===== src/rtl/axis_lane_adder.sv =====
// axis_lane_adder: per-lane add/subtract AXI-Stream stage with a
// two-entry skid buffer, registered tready and debug beat/packet counters.
module axis_lane_adder #(
    parameter int          DATA_W    = 512,
    parameter int          LANE_W    = 32,
    parameter logic [31:0] ADD_CONST = 32'hDEADBEEF,
    parameter int          CNT_W     = 32
) (
    input  logic              clk50mhz_0,
    input  logic              peripheral_reset_0,
    input  logic [DATA_W-1:0] AXI_STR_TXD_0_tdata,
    input  logic              AXI_STR_TXD_0_tlast,
    input  logic              AXI_STR_TXD_0_tvalid,
    output logic              AXI_STR_TXD_0_tready,
    output logic [DATA_W-1:0] AXI_STR_RXD_0_tdata,
    output logic              AXI_STR_RXD_0_tlast,
    output logic              AXI_STR_RXD_0_tvalid,
    input  logic              AXI_STR_RXD_0_tready,
    input  logic [1:0]        mode,
    output logic [CNT_W-1:0]  beat_count,
    output logic [CNT_W-1:0]  pkt_count
);

    localparam int NLANES = DATA_W / LANE_W;
    localparam logic [LANE_W-1:0] KC = LANE_W'(ADD_CONST);

    logic              out_valid_q, out_valid_d;
    logic              out_last_q, out_last_d;
    logic [DATA_W-1:0] out_data_q, out_data_d;
    logic              skid_valid_q, skid_valid_d;
    logic              skid_last_q, skid_last_d;
    logic [DATA_W-1:0] skid_data_q, skid_data_d;
    logic              ready_q, ready_d;
    logic [1:0]        mode_q, mode_d;
    logic              first_q, first_d;
    logic [CNT_W-1:0]  beat_q, beat_d;
    logic [CNT_W-1:0]  pkt_q, pkt_d;

    logic              in_hs;
    logic              out_hs;
    logic [1:0]        eff_mode;
    logic [DATA_W-1:0] xdata;

    assign in_hs    = AXI_STR_TXD_0_tvalid && ready_q;
    assign out_hs   = out_valid_q && AXI_STR_RXD_0_tready;
    assign eff_mode = first_q ? mode : mode_q;

    // Lane-wise transform of the incoming beat; lanes never carry into each other.
    always_comb begin
        xdata = '0;
        for (int k = 0; k < NLANES; k++) begin
            unique case (eff_mode)
                2'd0: xdata[k*LANE_W +: LANE_W] = AXI_STR_TXD_0_tdata[k*LANE_W +: LANE_W];
                2'd1: xdata[k*LANE_W +: LANE_W] = AXI_STR_TXD_0_tdata[k*LANE_W +: LANE_W] + KC;
                2'd2: xdata[k*LANE_W +: LANE_W] = AXI_STR_TXD_0_tdata[k*LANE_W +: LANE_W]
                                                  + LANE_W'(2 * k);
                2'd3: xdata[k*LANE_W +: LANE_W] = AXI_STR_TXD_0_tdata[k*LANE_W +: LANE_W] - KC;
                default: xdata[k*LANE_W +: LANE_W] = AXI_STR_TXD_0_tdata[k*LANE_W +: LANE_W];
            endcase
        end
    end

    // Skid/output register steering, packet mode latch and counters.
    always_comb begin
        out_valid_d  = out_valid_q;
        out_last_d   = out_last_q;
        out_data_d   = out_data_q;
        skid_valid_d = skid_valid_q;
        skid_last_d  = skid_last_q;
        skid_data_d  = skid_data_q;
        mode_d       = mode_q;
        first_d      = first_q;
        beat_d       = beat_q;
        pkt_d        = pkt_q;

        if (!out_valid_q || out_hs) begin
            if (skid_valid_q) begin
                out_valid_d  = 1'b1;
                out_last_d   = skid_last_q;
                out_data_d   = skid_data_q;
                skid_valid_d = 1'b0;
            end else if (in_hs) begin
                out_valid_d = 1'b1;
                out_last_d  = AXI_STR_TXD_0_tlast;
                out_data_d  = xdata;
            end else begin
                out_valid_d = 1'b0;
            end
        end else if (in_hs) begin
            skid_valid_d = 1'b1;
            skid_last_d  = AXI_STR_TXD_0_tlast;
            skid_data_d  = xdata;
        end

        if (in_hs) begin
            if (first_q) begin
                mode_d = mode;
            end
            first_d = AXI_STR_TXD_0_tlast;
        end

        if (out_hs) begin
            beat_d = beat_q + 1'b1;
            if (out_last_q) begin
                pkt_d = pkt_q + 1'b1;
            end
        end

        ready_d = !skid_valid_d;
    end

    // State registers with synchronous reset discarding any in-flight beats.
    always_ff @(posedge clk50mhz_0) begin
        if (peripheral_reset_0) begin
            out_valid_q  <= 1'b0;
            out_last_q   <= 1'b0;
            out_data_q   <= '0;
            skid_valid_q <= 1'b0;
            skid_last_q  <= 1'b0;
            skid_data_q  <= '0;
            ready_q      <= 1'b0;
            mode_q       <= 2'd0;
            first_q      <= 1'b1;
            beat_q       <= '0;
            pkt_q        <= '0;
        end else begin
            out_valid_q  <= out_valid_d;
            out_last_q   <= out_last_d;
            out_data_q   <= out_data_d;
            skid_valid_q <= skid_valid_d;
            skid_last_q  <= skid_last_d;
            skid_data_q  <= skid_data_d;
            ready_q      <= ready_d;
            mode_q       <= mode_d;
            first_q      <= first_d;
            beat_q       <= beat_d;
            pkt_q        <= pkt_d;
        end
    end

    assign AXI_STR_TXD_0_tready = ready_q;
    assign AXI_STR_RXD_0_tdata  = out_data_q;
    assign AXI_STR_RXD_0_tlast  = out_last_q;
    assign AXI_STR_RXD_0_tvalid = out_valid_q;
    assign beat_count           = beat_q;
    assign pkt_count            = pkt_q;

endmodule


===== config.mk =====
export PLATFORM = ihp-sg13g2
export DESIGN_NAME = axis_lane_adder
export DESIGN_NICKNAME = d
export VERILOG_FILES = /design/src/rtl/axis_lane_adder.sv
export SDC_FILE = /design/constraint.sdc
export NUM_CORES = 2
export LEC_CHECK = 0
export ABC_CLOCK_PERIOD_IN_PS = 3100
export BUFFER_PORTS_ARGS = -buffer_cell sg13g2_buf_2
export CORE_UTILIZATION = 30
export CTS_BUF_LIST = sg13g2_buf_2
export DETAILED_ROUTE_END_ITERATION = 10
export GPL_TIMING_DRIVEN = 0
export PLACE_DENSITY = 0.55
export SLEW_MARGIN = 20
export SYNTH_ARGS = -nofsm -noshare
export SYNTH_HDL_FRONTEND = slang
export SYNTH_SLANG_ARGS = --single-unit

===== constraint.sdc =====
create_clock -name clk50mhz_0 -period 3.1 [get_ports clk50mhz_0]
set_input_delay 0.155 -clock clk50mhz_0 [delete_from_list [all_inputs] [get_ports clk50mhz_0]]
set_output_delay 0.155 -clock clk50mhz_0 [all_outputs]
set_load 0.005 [all_outputs]

==> results.json <==
{
  "run_status": "complete, but fails checks",
  "violations": "DRC, fanout limit, setup timing",
  "dr.pass1.iters": 11,
  "num-nets-final": 16800,
  "finalSetupViolCount": 945,
  "root_buffer": "buf_2",
  "cp.buffers_inverters": 9,
  "ys_seq_area_share_pct": 35.1,
  "drive_above_1_share_pct": 13.7,
  "ys_ff_latch": 1096,
  "cts_max_level": 6,
  "cts_tree": "built",
  "via_per_inst": 7.21,
  "p_switching_mw": 12.1,
  "wire_per_inst_um": 60.1,
  "die_area_sq_um": 561000,
  "p_leak_nw": 19600,
  "core_area_sq_um": 507000,
  "required_ns": 3.96,
  "min_path_cells": 6,
  "dp_hpwl_um": 802000,
  "grt-ovfl-total": 0,
  "synth-compound-area-share_pct": 18.6,
  "grt_max_degree": 9,
  "drv_fanout": 5,
  "cp_cell_sequence": "buf_2, nand3b_1, buf_8, buf_1, a22oi_1, buf_1, o21ai_1, buf_1, a21o_1, buf_1, and4_1, buf_1, nor3_1, buf_2, o21ai_1, a221oi_1, buf_2, a221oi_1, xnor2_1, o21ai_1, nand2_1",
  "seqPwrFrac_pct": 51.2,
  "critPathCaptureType": "flop",
  "synth_top_area_share_pct": 35.1,
  "path_max_fanout": 8,
  "die_width_um": 749,
  "start_util_pct": 30.2,
  "ant_nets": 0,
  "relSlewSlack_pct": 63.8,
  "fin_crit_sh_pct": 123,
  "synth_cells": 11800,
  "critPathArrivalTime_ns": 4.67,
  "route.detailed.drc": 24,
  "max_freq_mhz": 262,
  "ir_drop_v": 0.00477,
  "synthTopCellsByArea": "dfrbpq_1 (35%), a21oi_1 (7.7%), nand2_1 (7.0%), buf_1 (6.3%), nor2_1 (6.2%)",
  "synth_most_common_cell": "nand2_1",
  "path_clk_slew_ns": 0.06,
  "antenna_found_initial": 150,
  "cp.depth": 21,
  "avgSynthCellArea_sq_um": 13.0,
  "timing.final.crit_period_ns": 3.81,
  "drt-total-wl_um": 987000,
  "setup_slack_ns": -0.712,
  "path_common_cell": "buf_1",
  "drv_cap": 0,
  "taps": 0,
  "grt_setup_unrepaired": "yes",
  "num_rows": 188,
  "die_y_um": 749,
  "startpoint_type": "flop",
  "hold_slack_ns": 0.0245,
  "synthMuxAreaShare_pct": 2.48,
  "synthTopCellsByCount": "nand2_1 (1469), buf_1 (1334), nor2_1 (1307), a21oi_1 (1303), dfrbpq_1 (1096)",
  "finalHoldViolations": 0,
  "fin_util_pct": 42.0,
  "place_congestion": 0.697,
  "power_density_nw_per_um2": 182,
  "comb_power_share_pct": 30.1,
  "switching_share_pct": 31.1,
  "top_layer": "Metal5",
  "via_count": 118000,
  "p_int_mw": 26.7,
  "critPathKind": "flop to flop",
  "first_global_vias": 101000,
  "grt_pass1_wl_um": 1200000,
  "placed_cell_area_sq_um": 172000,
  "cts.sinks": 1096,
  "yosysWarningCount": 1,
  "crit_slowest_cell": "o21ai_1",
  "drtIter0Drc": 18200,
  "reg2regPathDepth": 21,
  "wl_metal4_um": 173000,
  "cp_slowest_stage_delay_ns": 0.46,
  "cp_top_family": "compound AO/OA/AOI/OAI gates",
  "ys.flop_type": "dfrbpq_1",
  "final_area_sq_um": 213000,
  "grtUsageTotal_pct": 21.4,
  "tightest_slew_ns": 0.908,
  "rrSetupSlack_ns": -0.71,
  "io_pins": 1098,
  "syn-cell-area_sq_um": 153000,
  "cts_buffer_depth": 4,
  "io_buffers": 637,
  "wl_metal3_um": 405000,
  "wl_metal2_um": 331000,
  "synth_xor_area_share_pct": 6.31,
  "drv_slew": 0,
  "clkLatencyLatePin_ns": 1.11,
  "synthSimpleGateAreaFrac_pct": 27.6,
  "yosysTopAreaCell": "dfrbpq_1",
  "p_clk_share_pct": 18.7,
  "worstHoldPathType": "input port to flop",
  "synth_comb_area_leader": "simple AND/OR/NAND/NOR gates",
  "cts_buffers": 358,
  "place_ws_ns": -8.22,
  "fin_skew_ns": 0.173,
  "netlist-cell-type-count": 37,
  "area_delta_synth_final_pct": 39.4,
  "total_power_mw": 38.8
}
sequential cells by signal, indices dropped and copies added (netlist names):
name and cells:
first_q 1, AXI_STR_TXD_0_tready 1, pkt_count 32, skid_last_q 1, mode_q 2, AXI_STR_RXD_0_tlast 1, skid_valid_q 1, beat_count 32
AXI_STR_RXD_0_tvalid 1, skid_data_q 512, AXI_STR_RXD_0_tdata 512
worst register-to-register path: stages, from the launching register on:
cell,delay (ns)
dfrbpq_1,0.19
buf_2,0.12
nand3b_1,0.14
buf_8,0.13
buf_1,0.26
a22oi_1,0.15
buf_1,0.12
o21ai_1,0.10
buf_1,0.14
a21o_1,0.14
buf_1,0.09
and4_1,0.09
buf_1,0.09
nor3_1,0.13
buf_2,0.17
o21ai_1,0.10
a221oi_1,0.38
buf_2,0.21
a221oi_1,0.10
xnor2_1,0.14
o21ai_1,0.46
nand2_1,0.16
stage by stage:
step	TNS, ns	cells
after global routing	-303.25	16400
after CTS	-339.49	15900
after detailed placement	-5924.97	14300
after floorplan	0	12900
after global placement	-1038.19	13500
final	-318.73	16400
cells by family (layout without fill, tap and decap cells):
| family | count (synthesis) | in the layout |
|---|---|---|
| buffers and inverters | 1954 | 5474 |
| xor gates and xnor gates | 664 | 664 |
| and+or+nand+nor | 4947 | 4947 |
| muxes | 209 | 209 |
| AOI/OAI and AO/OA | 2910 | 2910 |
| DFF | 1096 | 1096 |
| other | 1 | 1124 |
what timing repair did:
item,CTS,global route
gates resized for setup,1212,559
setup endpoints to repair,1027,1007
pin swaps,176,285
setup buffers,355,332
hold buffers,772,158
hold endpoints to repair,1045,189
cells in the final DEF, fill, tap and decap left out, types with 9 or more instances in the layout:
cell,synthesis,layout
inv_2,1,23
dlygate4sd3_1,0,930
buf_4,68,133
dfrbpq_1,1096,1095
a21oi_1,1303,1205
nor2b_1,70,68
xnor2_1,553,553
nor3_2,8,55
mux2_2,0,9
a22oi_1,211,211
mux2_1,209,200
a21o_1,185,185
nor2_2,1,30
nor4_1,97,74
inv_1,335,440
nand2_1,1469,1430
and2_1,256,255
nand3b_1,57,57
and4_1,79,78
buf_1,1334,2138
nor4_2,13,36
nor2_1,1307,1278
and3_1,101,100
antennanp,0,28
buf_8,45,221
tiehi,1,1096
or2_1,107,105
or3_1,66,66
nand3_1,436,436
nand4_1,173,173
buf_2,171,1284
buf_16,0,302
nand2_2,0,39
xor2_1,111,111
a21oi_2,2,100
nand2b_1,113,111
or4_1,71,71
a221oi_1,171,171
nor3_1,521,474
o21ai_1,1038,1038
worst paths after layout:
path | start | endpoint
worst max-delay path | mode_q[0]$_SDFFE_PP0P_ | AXI_STR_RXD_0_tdata[447]$_SDFFE_PP0P_
worst min register to register | AXI_STR_RXD_0_tdata[340]$_SDFFE_PP0P_ | AXI_STR_RXD_0_tdata[340]$_SDFFE_PP0P_
worst max register to register | mode_q[0]$_SDFFE_PP0P_ | AXI_STR_RXD_0_tdata[447]$_SDFFE_PP0P_
worst min-delay path | AXI_STR_TXD_0_tdata[419] | skid_data_q[419]$_SDFFE_PP0P_
metal layers:
metal / track usage, % / vias to the layer above
Metal3: 34.0 / 12100
Metal4: 8.25 / 3502
Metal2: 39.6 / 54200
Metal1: - / 48600
Metal5: 4.34 / -
cell type report:
type                    count  area, sq um
diodes                     28          152
plain buffers            1600        17500
clock buffers             393         3570
clock inverters           130          764
fillers                 32300       294000
inverters                 336         1830
multi-input cells        8730        85400
flip-flops and latches   1096        53700
tie cells                1096         7950
repair buffers           3015        42100
power by group through the flow:
stage	Sequential (mW)	Combinational [mW]	Clock [mW]
3_3_place_gp	20.2	7.67	0
2_1_floorplan	20.2	3.90	0
6_report	19.9	11.7	7.24
4_1_cts	19.9	10.3	6.87
3_5_place_dp	20.2	8.27	0
5_1_grt	19.9	11.7	7.66
(Power assumes the default switching activity.)
